This design was run with a modified .lib file in place of the original IHP SG13G2 PDK's. Gate delays, capacitances and power were changed (see the excerpt below), so these are not the results of the original IHP SG13G2. The PDK's .lef, .gds and wire RC files are unchanged.

### src/rtl/serial_receiver.sv
// Deserializer for the single-wire frame: idle 0, start bit 1, DATA_BITS data bits LSB first, stop bit 0.
// The line shares the receiver clock, so rxd is sampled directly with no synchronizer.
module serial_receiver #(
  parameter int DATA_BITS    = 8,
  parameter int CLKS_PER_BIT = 1
) (
  input  logic                 clk,
  input  logic                 rst,
  input  logic                 rxd,
  output logic [DATA_BITS-1:0] data,
  output logic                 valid,
  output logic                 frame_err,
  output logic                 busy
);

  localparam int HALF  = (CLKS_PER_BIT - 1) / 2;
  localparam int CYC_W = (CLKS_PER_BIT > 1) ? $clog2(CLKS_PER_BIT) : 1;
  localparam int BIT_W = $clog2(DATA_BITS + 1);

  localparam logic [CYC_W-1:0] CYC_LAST  = CYC_W'(CLKS_PER_BIT - 1);
  localparam logic [CYC_W-1:0] HALF_LAST = CYC_W'((HALF > 0) ? HALF - 1 : 0);
  localparam logic [BIT_W-1:0] BIT_LAST  = BIT_W'(DATA_BITS - 1);

  typedef enum logic [2:0] {
    WAIT_IDLE,
    IDLE,
    START,
    DATA,
    STOP
  } state_t;

  state_t               state, state_next;
  logic [CYC_W-1:0]     cyc_cnt, cyc_next;
  logic [BIT_W-1:0]     bit_cnt, bit_next;
  logic [DATA_BITS-1:0] shift_reg, shift_next;
  logic [DATA_BITS-1:0] data_next;
  logic                 valid_next, err_next;

  // NOTE: every signal gets a default before the case so no path leaves one unassigned (no latches).
  always_comb begin
    state_next = state;
    cyc_next   = cyc_cnt;
    bit_next   = bit_cnt;
    shift_next = shift_reg;
    data_next  = data;
    valid_next = 1'b0;
    err_next   = 1'b0;

    case (state)
      WAIT_IDLE: begin
        if (!rxd) state_next = IDLE;
      end

      IDLE: begin
        if (rxd) begin
          cyc_next   = '0;
          bit_next   = '0;
          // At one clock per bit there is no mid-bit re-sample, so the start is confirmed here.
          state_next = (HALF == 0) ? DATA : START;
        end
      end

      START: begin
        if (cyc_cnt == HALF_LAST) begin
          cyc_next   = '0;
          state_next = rxd ? DATA : IDLE;
        end else begin
          cyc_next = cyc_cnt + CYC_W'(1);
        end
      end

      DATA: begin
        if (cyc_cnt == CYC_LAST) begin
          cyc_next = '0;
          for (int i = 0; i < DATA_BITS; i++) begin
            if (bit_cnt == BIT_W'(i)) shift_next[i] = rxd;
          end
          bit_next = bit_cnt + BIT_W'(1);
          if (bit_cnt == BIT_LAST) state_next = STOP;
        end else begin
          cyc_next = cyc_cnt + CYC_W'(1);
        end
      end

      STOP: begin
        if (cyc_cnt == CYC_LAST) begin
          cyc_next = '0;
          if (!rxd) begin
            data_next  = shift_reg;
            valid_next = 1'b1;
            state_next = IDLE;
          end else begin
            // A stuck-high line must drop to 0 before the next start can be trusted.
            err_next   = 1'b1;
            state_next = WAIT_IDLE;
          end
        end else begin
          cyc_next = cyc_cnt + CYC_W'(1);
        end
      end

      default: state_next = WAIT_IDLE;
    endcase
  end

  // NOTE: sequential state uses non-blocking assignments so every register sees pre-edge values.
  always_ff @(posedge clk) begin
    if (rst) begin
      state     <= WAIT_IDLE;
      cyc_cnt   <= '0;
      bit_cnt   <= '0;
      shift_reg <= '0;
      data      <= '0;
      valid     <= 1'b0;
      frame_err <= 1'b0;
    end else begin
      state     <= state_next;
      cyc_cnt   <= cyc_next;
      bit_cnt   <= bit_next;
      shift_reg <= shift_next;
      data      <= data_next;
      valid     <= valid_next;
      frame_err <= err_next;
    end
  end

  assign busy = (state == START) || (state == DATA) || (state == STOP);

endmodule

### config.mk
export PLATFORM = ihp-sg13g2
export DESIGN_NAME = serial_receiver
export DESIGN_NICKNAME = d
export VERILOG_FILES = /design/src/rtl/serial_receiver.sv
export SDC_FILE = /design/constraint.sdc
export NUM_CORES = 1
export LEC_CHECK = 0
export ABC_CLOCK_PERIOD_IN_PS = 1800
export BUFFER_PORTS_ARGS = -buffer_cell sg13g2_buf_2
export CAP_MARGIN = 10
export CORE_ASPECT_RATIO = 1.1
export CORE_UTILIZATION = 48
export CTS_CLUSTER_SIZE = 8
export DETAILED_ROUTE_END_ITERATION = 12
export LIB_FILES = /design/modified/sg13g2_stdcell_typ_1p20V_25C.lib
export PLACE_DENSITY = 0.69
export SKIP_CTS_REPAIR_TIMING = 1
export SLEW_MARGIN = 20
export SYNTH_ARGS = -nofsm -noshare
export SYNTH_HDL_FRONTEND = slang
export SYNTH_SLANG_ARGS = --single-unit
### constraint.sdc
create_clock -name clk -period 1.8 [get_ports clk]
set_clock_uncertainty 0.05 [all_clocks]
set_input_delay 0.18 -clock clk [delete_from_list [all_inputs] [get_ports clk]]
set_output_delay 0.18 -clock clk [all_outputs]
set_load 0.02 [all_outputs]
### ihp-sg13g2_excerpts/config.mk
# From ihp-sg13g2/config.mk (excerpt)
# The design's config.mk overrides what is set with ?=.
export DONT_USE_CELLS += \
sg13g2_lgcp_1 \
sg13g2_sighold \
sg13g2_slgcp_1 \
sg13g2_dfrbp_2
export MIN_ROUTING_LAYER    ?= Metal2
export MAX_ROUTING_LAYER    ?= Metal5
### ihp-sg13g2_excerpts/tech.lef
# From ihp-sg13g2/lef/sg13g2_tech.lef (excerpt)
LAYER Metal2
  TYPE ROUTING ;
  DIRECTION VERTICAL ;
  PITCH 0.48 ;
  WIDTH 0.20 ;
END Metal2
LAYER Metal3
  TYPE ROUTING ;
  DIRECTION HORIZONTAL ;
  PITCH 0.42 ;
  WIDTH 0.20 ;
END Metal3
LAYER Metal4
  TYPE ROUTING ;
  DIRECTION VERTICAL ;
  PITCH 0.48 ;
  WIDTH 0.20 ;
END Metal4
LAYER Metal5
  TYPE ROUTING ;
  DIRECTION HORIZONTAL ;
  PITCH 0.42 ;
  WIDTH 0.20 ;
END Metal5
# From ihp-sg13g2/lef/sg13g2_stdcell.lef (excerpt)
SITE CoreSite
  CLASS CORE ;
  SIZE 0.48 BY 3.78 ;
END CoreSite
### ihp-sg13g2_excerpts/setRC.tcl
# From ihp-sg13g2/setRC.tcl (excerpt)
# kohm/um and pF/um, for estimates until the routed wires are extracted.
set_layer_rc -layer Metal2 -resistance 2.53519E-03 -capacitance 1.69121E-04
set_layer_rc -layer Metal3 -resistance 1.54329E-03 -capacitance 1.82832E-04
set_layer_rc -layer Metal4 -resistance 6.31424E-04 -capacitance 1.66454E-04
set_layer_rc -layer Metal5 -resistance 6.84051E-04 -capacitance 8.57431E-05
set_wire_rc -signal -resistance 2.07259E-03 -capacitance 1.73072E-04
set_wire_rc -clock -resistance 2.48603E-03 -capacitance 1.44812E-04
### ihp-sg13g2_excerpts/modified/cells.lib
/* Modified .lib (not the original IHP SG13G2 values) */
/* Excerpt of the modified library that the flow read. It holds, for a selection of cell families,
   the type with the most total area after synthesis of run 1. It also covers part of the worst
   setup path after synthesis of run 1. Some of that path's arcs have their delay table, with only
   the index points near the path's slews and loads. Of an arc's conditions, only those that set its
   delay on the path are kept. Further tables are examples, with their first few index points only.
   Other cells, attributes and tables are omitted. */
/* /design/modified/sg13g2_stdcell_typ_1p20V_25C.lib (modified) */
library (sg13g2_stdcell_typ_1p20V_25C) {
  delay_model : table_lookup;
  capacitive_load_unit (1,pf);
  leakage_power_unit : "1pW";
  time_unit : "1ns";
  voltage_unit : "1V";
  input_threshold_pct_fall : 50;
  input_threshold_pct_rise : 50;
  nom_voltage : 1.2;
  output_threshold_pct_fall : 50;
  output_threshold_pct_rise : 50;
  slew_lower_threshold_pct_fall : 20;
  slew_lower_threshold_pct_rise : 20;
  slew_upper_threshold_pct_fall : 80;
  slew_upper_threshold_pct_rise : 80;
  power_lut_template (POWER_7x7ds1) {
    variable_1 : input_transition_time;
    variable_2 : total_output_net_capacitance;
  }
  lu_table_template (TIMING_DELAY_7x7ds1) {
    variable_1 : input_net_transition;
    variable_2 : total_output_net_capacitance;
  }
  power_lut_template (passive_POWER_7x1ds1) {
    variable_1 : input_transition_time;
  }
  cell (sg13g2_a21oi_1) {
    area : 9.072;
    cell_leakage_power : 162.557;
    pin (Y) {
      direction : "output";
      function : "!((A1*A2)+B1)";
      timing () {
        related_pin : "A1";
        timing_sense : negative_unate;
        timing_type : combinational;
        cell_rise (TIMING_DELAY_7x7ds1) {
          index_1 ("0.0186, 0.0966");
          index_2 ("0.001, 0.0234, 0.039");
          values ( \
            "0.0530085, 0.201934, 0.303672", \
            "0.082092, 0.238613, 0.340829" \
          );
        }
      }
    }
    pin (A1) {
      direction : "input";
      capacitance : 0.00286322;
    }
    pin (A2) {
      direction : "input";
      capacitance : 0.00289702;
    }
    pin (B1) {
      direction : "input";
      capacitance : 0.00273438;
    }
  }
  cell (sg13g2_and2_1) {
    area : 9.072;
    cell_leakage_power : 294.485;
    pin (X) {
      direction : "output";
      function : "(A*B)";
      timing () {
        related_pin : "A";
        timing_sense : positive_unate;
        timing_type : combinational;
        cell_rise (TIMING_DELAY_7x7ds1) {
          index_1 ("0.0186, 0.0966, 0.174");
          index_2 ("0.001, 0.0234");
          values ( \
            "0.110054, 0.224236", \
            "0.163489, 0.279287", \
            "0.198554, 0.315724" \
          );
        }
      }
    }
    pin (A) {
      direction : "input";
      capacitance : 0.00241543;
    }
    pin (B) {
      direction : "input";
      capacitance : 0.00240931;
    }
  }
  cell (sg13g2_buf_8) {
    area : 23.5872;
    cell_leakage_power : 1447.72;
    pin (X) {
      direction : "output";
      function : "A";
      timing () {
        related_pin : "A";
        timing_sense : positive_unate;
        timing_type : combinational;
        cell_rise (TIMING_DELAY_7x7ds1) {
          index_1 ("0.0186, 0.0966");
          index_2 ("0.001, 0.1872, 0.312");
          values ( \
            "0.0597813, 0.137721, 0.184658", \
            "0.100236, 0.179434, 0.226212" \
          );
        }
      }
    }
    pin (A) {
      direction : "input";
      capacitance : 0.00625302;
    }
  }
  cell (sg13g2_dfrbpq_1) {
    area : 48.9888;
    cell_leakage_power : 561.568;
    pin (Q) {
      direction : "output";
      function : "IQ";
      timing () {
        related_pin : "CLK";
        timing_sense : non_unate;
        timing_type : rising_edge;
        cell_rise (TIMING_DELAY_7x7ds1) {
          index_1 ("0.0186, 0.0966");
          index_2 ("0.001, 0.0234");
          values ( \
            "0.24541, 0.347843", \
            "0.304396, 0.407732" \
          );
        }
      }
    }
    pin (CLK) {
      direction : "input";
      capacitance : 0.00265889;
      internal_power () {
        rise_power (passive_POWER_7x1ds1) {
          index_1 ("0.0186, 0.0966, 0.174");
          values ( \
            "0.0113782, 0.0109803, 0.0110075" \
          );
        }
      }
    }
    pin (D) {
      direction : "input";
      capacitance : 0.00136284;
    }
    pin (RESET_B) {
      direction : "input";
      capacitance : 0.00488319;
    }
    ff (IQ,IQN) {
      clear : "RESET_B'";
      clocked_on : "CLK";
      next_state : "D";
    }
  }
  cell (sg13g2_inv_2) {
    area : 7.2576;
    cell_leakage_power : 191.453;
    pin (Y) {
      direction : "output";
      function : "!(A)";
      timing () {
        related_pin : "A";
        timing_sense : negative_unate;
        timing_type : combinational;
        cell_rise (TIMING_DELAY_7x7ds1) {
          index_1 ("0.0186, 0.0966");
          index_2 ("0.001, 0.0468");
          values ( \
            "0.0264651, 0.124767", \
            "0.049822, 0.18754" \
          );
        }
      }
    }
    pin (A) {
      direction : "input";
      capacitance : 0.00584513;
    }
  }
  cell (sg13g2_mux2_1) {
    area : 18.144;
    cell_leakage_power : 293.143;
    pin (X) {
      direction : "output";
      function : "(!S*A0)+(S*A1)";
      timing () {
        related_pin : "S";
        timing_sense : negative_unate;
        timing_type : combinational;
        when : "(A0 * !A1)";
        cell_fall (TIMING_DELAY_7x7ds1) {
          index_1 ("0.174, 0.3294, 0.6408");
          index_2 ("0.001, 0.0234, 0.039");
          values ( \
            "0.301495, 0.404279, 0.46106", \
            "0.3491, 0.45203, 0.508655", \
            "0.418731, 0.521698, 0.578471" \
          );
        }
      }
      internal_power () {
        related_pin : "S";
        rise_power (POWER_7x7ds1) {
          index_1 ("0.0186, 0.0966, 0.174");
          index_2 ("0.001, 0.0234, 0.039");
          values ( \
            "0.00798756, 0.00832249, 0.00834669", \
            "0.00790718, 0.00822512, 0.00827651", \
            "0.00787972, 0.00813536, 0.00818957" \
          );
        }
      }
    }
    pin (A0) {
      direction : "input";
      capacitance : 0.00219663;
    }
    pin (A1) {
      direction : "input";
      capacitance : 0.00227884;
    }
    pin (S) {
      direction : "input";
      capacitance : 0.00398974;
    }
  }
  cell (sg13g2_nand2_1) {
    area : 7.2576;
    cell_leakage_power : 99.1196;
    pin (Y) {
      direction : "output";
      function : "!(A*B)";
      internal_power () {
        related_pin : "B";
        rise_power (POWER_7x7ds1) {
          index_1 ("0.0186, 0.0966, 0.174");
          index_2 ("0.001, 0.0234");
          values ( \
            "0.00186061, 0.00200133", \
            "0.0017151, 0.00187149", \
            "0.00182606, 0.00181267" \
          );
        }
      }
    }
    pin (A) {
      direction : "input";
      capacitance : 0.00268391;
    }
    pin (B) {
      direction : "input";
      capacitance : 0.00276965;
    }
  }
  cell (sg13g2_nand2b_2) {
    area : 14.5152;
    pin (Y) {
      direction : "output";
      function : "!(!A_N*B)";
      timing () {
        related_pin : "B";
        timing_sense : negative_unate;
        timing_type : combinational;
        cell_fall (TIMING_DELAY_7x7ds1) {
          index_1 ("0.0186, 0.0966, 0.174, 0.3294");
          index_2 ("0.001, 0.0468, 0.078");
          values ( \
            "0.0362954, 0.170407, 0.25848", \
            "0.0640839, 0.224896, 0.313963", \
            "0.0795213, 0.272257, 0.366747", \
            "0.100472, 0.346767, 0.457018" \
          );
        }
      }
    }
    pin (A_N) {
      direction : "input";
      capacitance : 0.0020457;
    }
    pin (B) {
      direction : "input";
      capacitance : 0.00522256;
    }
  }
  cell (sg13g2_nor2b_1) {
    area : 9.072;
    cell_leakage_power : 260.516;
    pin (Y) {
      direction : "output";
      function : "!(A+!B_N)";
      timing () {
        related_pin : "B_N";
        timing_sense : positive_unate;
        timing_type : combinational;
        cell_rise (TIMING_DELAY_7x7ds1) {
          index_1 ("0.0186, 0.0966");
          index_2 ("0.001, 0.0234");
          values ( \
            "0.128684, 0.363726", \
            "0.188718, 0.424203" \
          );
        }
      }
    }
    pin (A) {
      direction : "input";
      capacitance : 0.00248496;
    }
    pin (B_N) {
      direction : "input";
      capacitance : 0.00192604;
    }
  }
  cell (sg13g2_nor4_2) {
    area : 21.7728;
    pin (Y) {
      direction : "output";
      function : "!(A+B+C+D)";
      timing () {
        related_pin : "C";
        timing_sense : negative_unate;
        timing_type : combinational;
        cell_rise (TIMING_DELAY_7x7ds1) {
          index_1 ("0.0186, 0.0966");
          index_2 ("0.001, 0.0468, 0.078");
          values ( \
            "0.163766, 0.656046, 0.986197", \
            "0.206145, 0.702806, 1.03396" \
          );
        }
      }
    }
    pin (A) {
      direction : "input";
      capacitance : 0.00489505;
    }
    pin (B) {
      direction : "input";
      capacitance : 0.00485959;
    }
    pin (C) {
      direction : "input";
      capacitance : 0.00482125;
    }
    pin (D) {
      direction : "input";
      capacitance : 0.00470387;
    }
  }
  cell (sg13g2_o21ai_1) {
    area : 9.072;
    cell_leakage_power : 202.624;
    pin (Y) {
      direction : "output";
      function : "!((A1+A2)*B1)";
      timing () {
        related_pin : "A1";
        timing_sense : negative_unate;
        timing_type : combinational;
        cell_rise (TIMING_DELAY_7x7ds1) {
          index_1 ("0.0186, 0.0966");
          index_2 ("0.001, 0.0234");
          values ( \
            "0.112962, 0.37793", \
            "0.161139, 0.432694" \
          );
        }
      }
    }
    pin (A1) {
      direction : "input";
      capacitance : 0.0032704;
    }
    pin (A2) {
      direction : "input";
      capacitance : 0.00324038;
    }
    pin (B1) {
      direction : "input";
      capacitance : 0.00311334;
    }
  }
  cell (sg13g2_or2_2) {
    area : 10.8864;
    cell_leakage_power : 339.6;
    pin (X) {
      direction : "output";
      function : "(A+B)";
      timing () {
        related_pin : "A";
        timing_sense : positive_unate;
        timing_type : combinational;
        cell_rise (TIMING_DELAY_7x7ds1) {
          index_1 ("0.0186, 0.0966");
          index_2 ("0.001, 0.0468");
          values ( \
            "0.0792271, 0.164443", \
            "0.128665, 0.214795" \
          );
        }
      }
    }
    pin (A) {
      direction : "input";
      capacitance : 0.0022596;
    }
    pin (B) {
      direction : "input";
      capacitance : 0.00210094;
    }
  }
  cell (sg13g2_tiehi) {
    area : 7.2576;
    cell_leakage_power : 88.8411;
    pin (L_HI) {
      direction : "output";
      function : "1";
    }
  }
}
Results with the modified .lib:
Word level (Yosys, flattened, before mapping)
Index checks and enable logic that the tools add are counted.

operators by class
  reduce and logical (&&, ||, !) cells = 20
  add/subtract/negate cells = 2
  eq/ne operators = 17
  muxes and demuxes = 17
  bitwise logic cells = 3

operator list
  kind                 number
  $reduce_and 3->1     10
  $mux 3               6
  $eq 4x3->1 const B   4
  $pmux 3 s5           1
  $ne 2x2->1 const B   6
  $eq 4x2->1 const B   2
  $mux 4               2
  $pmux 4 s2           1
  $eq 3x2->1 const B   2
  $reduce_and 6->1     1
  $reduce_or 3->1      2
  $mux 1               5
  $add 4x1->4 const B  1
  $eq 4x1->1 const B   1
  $logic_not 4->1      1
  $reduce_bool 2->1    2
  $eq 3x1->1 const B   1
  $eq 3x3->1 const B   1
  $logic_not 3->1      1
  $not 1->1            3
  $logic_or 1x1->1     2
  $mux 2               1
  $pmux 1 s2           1
  $reduce_and 2->1     1
  $add 1x1->1 const B  1

word-level totals
  bits of input ports = 3
  output and inout bits = 11
  bits in registers = 26
  word-level logic and storage cells = 73

Depth between registers and ports, before layout
Gate-level depths: netlist of run 1.

  depth after elaboration = 4
  depth in mapped cells = 5
  gate-level depth less buffers = 4

Least setup slack after synthesis of run 1
OpenSTA, ideal clock, no wires.

  kind = register -> register
  start point = register state[1]
  end point = register shift_reg[0]
  path buffers = 1
  stages on the path, launching flop included = 6
  path slack = 0.357 ns
  clock period less this slack = 1.443 ns
  library setup time = 0.203 ns
  required time = 1.547 ns
  arrival time = 1.191 ns
  path through = dfrbpq_1 > buf_8 > nor2b_1 > nand2b_2 > nor4_2 > mux2_1

on the way
  cells in the longest elaborated chain, start to end = 2

RTL lines
  element                            RTL line  RTL
  start, declared                    32        state_t state, state_next;
  start signal, assigned             117       state <= state_next;
  $eq 3x2->1                         49        case (state)
  $reduce_and 3->1 (no source line)  -
  end signal, assigned               120       shift_reg <= shift_next;
  end, declared                      35        logic [DATA_BITS-1:0] shift_reg, shift_next;

Every way passes these cells.
A chain may end at the register's enable or synchronous reset.

Worst setup path after layout of run 1
  start point = register state[0]
  end point = register shift_reg[2]

Same word-level chain as after synthesis.

Cells and area after synthesis of run 1, for the excerpt's cell types
cells by type
  library cell      number  area (µm²)
  dfrbpq_1          25      1224.7
  nand2_1           16      116.1
  mux2_1            6       108.9
  a21oi_1           11      99.8
  nor2b_1           9       81.6
  o21ai_1           8       72.6
  buf_8             3       70.8
  nor4_2            2       43.5
  and2_1            3       27.2
  nand2b_2          1       14.5
  or2_2             1       10.9
  inv_2             1       7.3
  tiehi             1       7.3
  other types (13)  40      371.9
  all cells         127     2257.1

Worst setup path after synthesis of run 1, arc by arc
OpenSTA, ideal clock, no wires.

start of the path
  kind = register -> register
  launch clock arrival = 0.0000 ns

arc by arc
  library cell  arc     edge in and out  input slew (ns)  fanout  load (pF)  arc delay (ns)
  dfrbpq_1      CLK->Q  rise->rise       0.0000           1       0.0064     0.2558
  buf_8         A->X    rise->rise       0.0592           10      0.0282     0.0923
  nor2b_1       B_N->Y  rise->rise       0.0313           1       0.0053     0.1837
  nand2b_2      B->Y    rise->fall       0.1221           4       0.0126     0.1126
  nor4_2        C->Y    fall->rise       0.0876           1       0.0040     0.2341
  mux2_1        S->X    rise->fall       0.2037           1       0.0014     0.3123

end of the path
  arrival time = 1.1908 ns
  required time = 1.5474 ns
  path slack = 0.3566 ns

Results with the modified .lib:
==> impl_results.md, run 1 <==
* Status: completed
* Fillers at approximately 250
* Antenna-violating nets left at 0
* Max VDD drop at about 0.0033 V
* Arrival @ worst endpoint at about 1700 ps
* Routed WL at 3.00 mm
* P per Cell Area at 384 nW/µm²
* Max cap viols at 0
* Largest family of logic cells by synthesized area: simple AND/OR/NAND/NOR gates
* Startpoint Class: register
* Post-DP HPWL at around 2.3 mm
* Crit Path Max Fanout at 7
* Rel. slew slack at 81.0%
* Max-slew violations at 0
* Fin crit share at 93.6%
* Routability cong. at 0.436
* Worst hold start: rst
* # diodes at 0
* Syn. warnings at 1
* Drt pass-1 iters at 4
* Hold Path Depth at 2
* DR DRC count at 0
* Final Hold Viols at 0
* Share of cells above drive strength 1 at about 16%
* CTS Buf Count at 5
* Worst path bufs/invs at 1
* Clock Power Share at between 10% and 20%
* Switching portion of total power at 13.6%
* R2R cell count at 5
* Simple-gate share of the synthesized area at a little over a quarter
* FF-to-FF End: shift_reg[2]
* Wire per inst at between 15 and 20 µm
* Hold Slack at about 170 ps
* Hold Path End: bit_cnt[0]
* Crit-path cells: nor2b_2 > buf_1 > nand3b_1 > nor2_1 > mux2_1
* DR iter-0 viols at 39
* CP Capture Type: register
* Slowest cell on crit path: dfrbpq_1
* Placed Area at between 2000 and 3000 µm²
* TritonCTS clock tree: done
* GR Util All Layers at ~4.4%
* H-Tree Depth at 2
* Die area at about 11000 µm²
* Critical path type: register to register
* Seq cells post-synth at 25
* Post-layout nets at 180
* Worst r2r src: state[0]
* Clock Path Buffers at 2
* Final setup viols at 0
* Largest net degree at the start of global routing at 9
* Die Y at between 100 and 150 µm
* Most frequent cells in the layout: 25 x dfrbpq_1, 25 x tiehi, 18 x buf_2
* Vias in the first global route at between 900 and 1000
* Slew @ Worst Pin at 477 ps
* Logic pwr share at around 3.7%
* Post-Layout Cell Count at 178
* Clk sinks at 25
* Vias per cell at 5.09
* Initial antenna violation count at 0
* Seq pwr share at 76.5%
* Design Area, Final at around 2600 µm²
* Total I/O pin count at 14
* CP max stage delay at around 400 ps
* Net Sw Power at between 100 and 150 µW
* Mapped Avg Cell Area at between 15 and 20 µm²
* IO Port Bufs at 13
* Max Clk Rate at 593 MHz
* Row cnt at 18
* CTS Root Buffer Type: buf_2
* Clock latency on the worst-skew pair at approximately 200 ps
* Initial Utilization at between 50% and 60%
* N_taps at 0
* Int Pwr at between 800 and 900 µW
* R2r setup slk at ~110 ps
* Hold Path Class: input pin to register
* Synthesis-to-finish area growth at 16.5%
* Critical Path RT at approximately 1800 ps
* Area fraction in compound gates after synthesis at ~8.7%
* Clk slew on worst S/H paths at around 80 ps
* Mapped cell area at about 2300 µm²
* Final setup TNS at 0 ps
* Sequential area share after synthesis at 54.3%
* Cell count after placement at 169
* Distinct cells, synth at 26
* Cells after Synth at about 130
* Die X at ~100 µm
* Xor/xnor share of the synthesized area at 0%
* Leakage at 181 nW
* Mux share of post-synthesis cell area at 4.82%
* Vias at about 910
* Overflow after GRT at 0
* Tmin final at roughly 1700 ps
* Max-fanout violation count at 0
* Total power at between 1 and 1.5 mW
* First-pass GRT wire length at roughly 5 mm
* Core area at ~4400 µm²
* Largest delay contributor family on the critical path: simple AND/OR/NAND/NOR gates
-- power groups by stage --
stage	Sequential (mW)	Clock [mW]	Combinational (mW)
final	0.773	0.199	0.0376
after global routing	0.769	0.235	0.0435
after CTS	0.771	0.210	0.0363
after detailed placement	0.790	0	0.0362
after global placement	0.790	0	0.0361
after floorplan	0.787	0	0.0343
-- how the worst max path moves through the flow --
stage / startpoint / endpoint / slack, ps / cells after the start
floorplan: state[1] / shift_reg[0] / 360 / 5
finish: state[0] / shift_reg[2] / 110 / 5
global route: state[0] / shift_reg[2] / -5 / 5
CTS: state[0] / shift_reg[5] / 140 / 4
detailed placement: state[0] / shift_reg[5] / 170 / 4
global placement: state[0] / shift_reg[5] / 210 / 4
-- layer usage --
metal | vias to the layer above | wire [µm] | GRT usage (%)
Metal1 | 517 | - | -
Metal2 | 373 | 1720 | 11.6
Metal3 | 16 | 1190 | 6.61
Metal4 | 0 | 91 | 0
Metal5 | - | 0 | 0
-- cells by family after synthesis --
kind of cell           count (synthesis)
multiplexers                           6
AND/OR/NAND/NOR                       65
flip-flops                            25
buffers and inverters                  9
AO/OA/AOI/OAI                         21
other                                  1
-- area by class of cell --
class	count	area, µm²	share of cell area [%]
Multi-Input combinational cell	92	909	34.6
Tie cell	25	181	6.90
Inverter	2	12.7	0.483
Sequential cell	25	1220	46.6
Clock buffer	8	88.9	3.38
Timing Repair Buffer	26	212	8.07
-- stage by stage --
step                utilization, %  worst slack (ps)
floorplan                        -               357
global placement              57.4               213
detailed placement            57.4               168
CTS                           59.5               141
global route                  59.6             -5.38
finish                        59.6               114
-- Yosys cell counts --
| library cell | n | area [µm²] |
|---|---|---|
| a21o_1 | 1 | 12.7 |
| a21oi_1 | 11 | 99.8 |
| a22oi_1 | 1 | 10.8 |
| and2_1 | 3 | 27.2 |
| buf_1 | 2 | 14.5 |
| buf_2 | 2 | 18.1 |
| buf_8 | 3 | 70.8 |
| dfrbpq_1 | 25 | 1220 |
| inv_1 | 1 | 5.44 |
| inv_2 | 1 | 7.26 |
| mux2_1 | 6 | 109 |
| nand2_1 | 16 | 116 |
| nand2b_1 | 11 | 99.8 |
| nand2b_2 | 1 | 14.5 |
| nand3_1 | 2 | 18.1 |
| nand3b_1 | 3 | 38.1 |
| nor2_1 | 9 | 65.3 |
| nor2b_1 | 9 | 81.6 |
| nor2b_2 | 2 | 25.4 |
| nor3_1 | 4 | 36.3 |
| nor3_2 | 1 | 16.3 |
| nor4_1 | 1 | 10.9 |
| nor4_2 | 2 | 43.5 |
| o21ai_1 | 8 | 72.6 |
| or2_2 | 1 | 10.9 |
| tiehi | 1 | 7.26 |
Note: power is estimated with default switching activity, not from simulation.
==> run 2: changes to the inputs <==
- ABC_CLOCK_PERIOD_IN_PS: 1800 -> 1550
- PLACE_DENSITY: 0.69 -> 0.72
- clock period: 1.8 -> 1.55 ns (I/O delays scaled with it)
Results with the modified .lib:
==> impl_results.md, run 2 (synthesis results as in run 1) <==
* Status: completed
* CTS Root Buffer Type: buf_2
* Initial antenna violation count at 0 (unchanged)
* Slew @ Worst Pin at 231 ps (-246 ps)
* DR iter-0 viols at 49 (+26%)
* First-pass GRT wire length at 5.34 mm (+6.0%)
* Critical path type: register to register
* Clock latency on the worst-skew pair at 210 ps (about the same)
* Int Pwr at 1.02 mW (+17%)
* Max-fanout violation count at 0 (unchanged)
* Most frequent CP cell: buf_1
* Max-slew violations at 0 (unchanged)
* R2R cell count at 6 (+1)
* Overflow after GRT at 0 (unchanged)
* CP max stage delay at 350 ps (-60 ps)
* Worst r2r src: state[2]
* Max VDD drop at 0.00658 V (+97%)
* Arrival @ worst endpoint at 1480 ps (-190 ps)
* Placed Area at 2570 µm² (+1.5%)
* Critical Path RT at 1530 ps (-250 ps)
* Clock Power Share at 19.7% (about the same)
* Hold Path End: data[1]
* Clk slew on worst S/H paths at 80 ps (about the same)
* Post-layout nets at 191 (+6.1%)
* FF-to-FF End: shift_reg[5]
* Slowest cell on crit path: dfrbpq_2
* Post-Layout Cell Count at 189 (+6.2%)
* Synthesis-to-finish area growth at 21.4%
* Crit-path cells: buf_1 > nor2b_2 > nand3b_1 > buf_1 > nor2_2 > mux2_1
* Post-DP HPWL at 2.67 mm (+14%)
* Row cnt at 18 (unchanged)
* Tmin final at 1500 ps (-187 ps)
* Worst hold start: rst
* Final core utilization at 62.1% (+2.5 points)
* Hold Path Class: input pin to register
* IO Port Bufs at 13 (unchanged)
* CP Capture Type: register
* Vias per cell at 5.10 (+0.11%)
* Wire per inst at 18.6 µm (+10%)
* Leakage at 174 nW (-3.8%)
* Vias in the first global route at 920 (unchanged)
* P per Cell Area at 431 nW/µm² (+12%)
* Logic pwr share at 4.3% (+0.6 points)
* Drt pass-1 iters at 4 (unchanged)
* Total power at 1.18 mW (+17%)
* Core area at 4410 µm² (unchanged)
* Crit Path Max Fanout at 4 (-3)
* Leading cell type in the layout, fill and taps excluded: tiehi
* Antenna-violating nets left at 0 (unchanged)
* Share of cells above drive strength 1 at 21.7% (+5.4 points)
* Initial Utilization at 51.2% (unchanged)
* Cell count after placement at 174 (+3.0%)
* Hold Path Depth at 2 (unchanged)
* TritonCTS clock tree: done
* Final setup viols at 0 (unchanged)
* Final Hold Viols at 0 (unchanged)
* Net Sw Power at 165 µW (+20%)
* Clk sinks at 25 (unchanged)
* Max cap viols at 0 (unchanged)
* Vias at 963 (+6.3%)
* GR Util All Layers at 4.73% (+0.33 points)
* Die X at 100 µm (unchanged)
* Switching portion of total power at 14.0% (+0.33 points)
* Design Area, Final at 2740 µm² (+4.2%)
* Seq pwr share at 75.9% (-0.6 points)
* Clock Path Buffers at 2 (unchanged)
* Startpoint Class: register
* Final setup TNS at 0 ps (unchanged)
* Die Y at 107 µm (unchanged)
* Most frequent cells in the layout: 25 x tiehi, 23 x buf_2, 22 x dfrbpq_1
* Largest net degree at the start of global routing at 9 (unchanged)
* Max Clk Rate at 667 MHz (+12%)
* DR DRC count at 0 (unchanged)
* H-Tree Depth at 2 (unchanged)
* Routed WL at 3.51 mm (+17%)
* Total I/O pin count at 14 (unchanged)
* N_taps at 0 (unchanged)
* Fin crit share at 96.7% (+3.0 points)
* Die area at 10700 µm² (unchanged)
* CTS Buf Count at 5 (unchanged)
* Rel. slew slack at 90.8% (+9.8 points)
* # diodes at 0 (unchanged)
* R2r setup slk at 50 ps (-60 ps)
* Routability cong. at 0.436 (unchanged)
==> run 2: cell types whose count changed in the layout (fill, tap and decap cells not counted), sizes merged <==
cell  delta
buf     +11
==> run 2: critical path, delay by kind of cell, from the launching register on <==
family | cells | cell delay [ps]
AND/OR/NAND/NOR | 3 | 430
buffers and inverters | 2 | 210
multiplexers | 1 | 270
flip-flops | 1 | 350
==> run 2: power by group through the flow <==
| stage | clock, mW | combinational [mW] | sequential (mW) |
|---|---|---|---|
| after floorplan | 0 | 0.0398 | 0.914 |
| after global placement | 0 | 0.0444 | 0.915 |
| after detailed placement | 0 | 0.0463 | 0.916 |
| after CTS | 0.241 | 0.0464 | 0.895 |
| after global routing | 0.263 | 0.0570 | 0.894 |
| final | 0.233 | 0.0510 | 0.897 |
==> run 2: metrics by stage <==
stage	setup WS [ps]	hold slack, ps
6_report	51.6	83.5
5_1_grt	-22.0	71.6
4_1_cts	-81.4	78.4
3_5_place_dp	-50.8	322
3_3_place_gp	59.3	319
2_1_floorplan	107	332
==> run 2: how the worst max path moves through the flow <==
stage | from | end | slack (ps) | depth (start not counted)
after CTS | state[1] | data[3] | -80 | 5
after global routing | state[0] | shift_reg[0] | -20 | 5
final | state[2] | shift_reg[5] | 50 | 6
after floorplan | state[1] | shift_reg[0] | 110 | 5
after global placement | state[1] | data[6] | 60 | 5
after detailed placement | state[1] | data[3] | -50 | 5
==> run 2: metal layers <==
layer	track usage, %	part of all wire (%)	routed length (µm)	vias to the layer above
Metal4	0	1.2	41	0
Metal3	5.80	36	1250	14
Metal1	-	-	-	540
Metal2	14.2	63	2220	409
Metal5	0	0	0	-
==> run 2: final cells by class <==
class,count,area [µm²]
timing repair buffer,37,301
clock buffer,8,88.9
multi-input combinational,92,925
inverter,2,12.7
tie,25,181
sequential,25,1230
fill,241,1670
==> run 3: changes to the inputs <==
- ABC_AREA: not set -> 1
Results with the modified .lib:
==> impl_results.md, run 3 <==
* # diodes at 0 (unchanged)
* Fin crit share at 92.9% (-3.7 points)
* Synth area leader: dfrbpq_1
* Most frequent cells in the layout: 36 x nand2_1, 25 x a21oi_1, 25 x tiehi
* Max VDD drop at 0.00429 V (-35%)
* Final core utilization at 62.1% (about the same)
* Initial antenna violation count at 0 (unchanged)
* Mux share of post-synthesis cell area at 0% (-4.8 points)
* Rel. slew slack at 86.7% (-4.1 points)
* Main area contributors after synthesis: dfrbpq_1 54%, nand2_1 11%, a21oi_1 9.9%
* DR iter-0 viols at 59 (+20%)
* Final Hold Viols at 0 (unchanged)
* Clock Path Buffers at 2 (unchanged)
* Clock Power Share at 19.8% (about the same)
* Routed WL at 3.59 mm (+2.3%)
* Net Sw Power at 182 µW (+10%)
* Seq cells post-synth at 25 (unchanged)
* Cells after Synth at 148 (+17%)
* Slew @ Worst Pin at 333 ps (+102 ps)
* Int Pwr at 1.02 mW (+0.43%)
* Post-DP HPWL at 2.74 mm (+2.9%)
* Wire per inst at 17.6 µm (-5.2%)
* Die area at 10800 µm² (+0.90%)
* Initial Utilization at 51.5% (+0.32 points)
* Metal2 Wirelength at 1.93 mm (-13%)
* Distinct cells, synth at 22 (-15%)
* Total power at 1.20 mW (+1.8%)
* Leakage at 173 nW (-0.77%)
* Max cap viols at 0 (unchanged)
* Synth top area share at 53.5% (-0.73 points)
* Max-slew violations at 0 (unchanged)
* Die Y at 107 µm (+0.46%)
* TritonCTS clock tree: done
* IO Port Bufs at 13 (unchanged)
* RSZ-0062 raised after global routing: true
* CP Capture Type: register
* Arrival @ worst endpoint at 1410 ps (-70 ps)
* H-Tree Depth at 2 (unchanged)
* CTS Buf Count at 5 (unchanged)
* Vias at 1098 (+14%)
* Mapped Avg Cell Area at 15.5 µm² (-13%)
* Hold Path Class: input pin to register
* Startpoint Class: register
* P per Cell Area at 436 nW/µm² (+1.1%)
* Mapped cell area at 2290 µm² (+1.4%)
* Syn. warnings at 1 (unchanged)
* Largest family of logic cells by synthesized area: simple AND/OR/NAND/NOR gates
* Hold Slack at 199 ps (+116 ps)
* Status: completed
* Routability cong. at 0.466 (+6.9%)
* GR Util All Layers at 5.22% (+0.49 points)
* DR DRC count at 0 (unchanged)
* Post-synth top cells: 36 x nand2_1, 25 x a21oi_1, 25 x dfrbpq_1
* Core area at 4440 µm² (+0.74%)
* Largest net degree at the start of global routing at 9 (unchanged)
* Area fraction in compound gates after synthesis at 12.1% (+3.4 points)
* Placed Area at 2610 µm² (+1.6%)
* Clk slew on worst S/H paths at 80 ps (about the same)
* Critical Path RT at 1520 ps (about the same)
* Metal3 wire length at 1.50 mm (+20%)
* Simple-gate share of the synthesized area at 27.0% (+0.27 points)
* Sequential area share after synthesis at 53.5% (-0.73 points)
* Row cnt at 18 (unchanged)
* Switching portion of total power at 15.1% (+1.1 points)
* Share of cells above drive strength 1 at 19.6% (-2.1 points)
* Design Area, Final at 2760 µm² (+0.66%)
* Most common cell in the netlist: nand2_1
* Seq pwr share at 75.3% (-0.6 points)
* Post-synth top flop: dfrbpq_1
* First-pass GRT wire length at 6.11 mm (+14%)
* Clk sinks at 25 (unchanged)
* Fillers at 241 (unchanged)
* Crit Path Max Fanout at 7 (+3)
* Clock latency on the worst-skew pair at 220 ps (about the same)
* Overflow after GRT at 0 (unchanged)
* Synthesis-to-finish area growth at 20.5%
* Logic pwr share at 4.9% (+0.6 points)
* Antenna-violating nets left at 0 (unchanged)
* N_taps at 0 (unchanged)
* Vias per cell at 5.38 (+5.6%)
* Total I/O pin count at 14 (unchanged)
* Final setup viols at 0 (unchanged)
* Drt pass-1 iters at 4 (unchanged)
* Leading cell type in the layout, fill and taps excluded: nand2_1
* Max Clk Rate at 694 MHz (+4.0%)
* Cell count after placement at 192 (+10%)
* Tmin final at 1440 ps (-57.8 ps)
* Vias in the first global route at 1106 (+20%)
* Die X at 101 µm (+0.44%)
* Critical path type: register to register
* Max-fanout violation count at 0 (unchanged)
* Post-layout nets at 206 (+7.9%)
* CTS Root Buffer Type: buf_2
* Post-Layout Cell Count at 204 (+7.9%)
* Wire length on Metal4 at 109 µm (+170%)
* Xor/xnor share of the synthesized area at 0% (unchanged)
-- run 3: cell types whose count changed after synthesis, moves of 3 or more --
cell,change
a21oi_1,+14
nand2b_1,-10
inv_1,+11
nand2_1,+20
nor2b_1,-9
nor3_1,-3
nand2_2,+4
mux2_1,-6
and2_1,-3
o21ai_1,-7
nand4_1,+14
-- run 3: path summary, 6_finish.rpt --
path         startpoint           end  slack [ps]  depth (start not counted)
max            state[2]  shift_reg[1]         110                          6
max reg2reg    state[2]  shift_reg[1]         110                          6
min reg2reg     data[4]       data[4]         420                          2
min                 rst      state[2]         200                          4
-- run 3: kinds of logic after synthesis --
| family | Yosys count |
|---|---|
| compound gates | 29 |
| buf+inv | 21 |
| flops | 25 |
| other cells | 1 |
| simple gates | 72 |
-- run 3: final cells by class --
cell class	count	area [µm²]	share of cell area [%]
sequential	25	1230	44.6
multi-input combinational	101	898	32.6
timing repair buffer	29	254	9.21
tie	25	181	6.58
inverter	16	105	3.82
clock buffer	8	88.9	3.22
-- run 3: layer usage --
layer	GRT usage [%]	vias to the layer above	part of all wire (%)
Metal1	-	597	-
Metal2	14.3	471	54
Metal3	7.55	24	42
Metal4	0.241	6	3.0
Metal5	0	-	1.2
-- run 3: power by group through the flow --
| stage | sequential, mW | combinational (mW) | clock [mW] |
|---|---|---|---|
| after CTS | 0.901 | 0.0550 | 0.247 |
| after floorplan | 0.921 | 0.0461 | 0 |
| final | 0.905 | 0.0592 | 0.238 |
| after global routing | 0.902 | 0.0692 | 0.269 |
| after global placement | 0.923 | 0.0535 | 0 |
| after detailed placement | 0.923 | 0.0548 | 0 |
-- run 3: critical path, cell delays in order, from the launching register on --
cell and delay, ps:
dfrbpq_2 370, inv_8 60, nand3_1 150, nor2_2 210
buf_8 130, nand4_1 130, a21oi_1 130
-- run 3: through the flow --
stage / setup WS [ps] / TNS, ps
2_1_floorplan: 126 / 0
3_3_place_gp: 125 / 0
3_5_place_dp: 65.7 / 0
4_1_cts: 4.00 / 0
5_1_grt: -14.0 / -22.4
6_report: 109 / 0
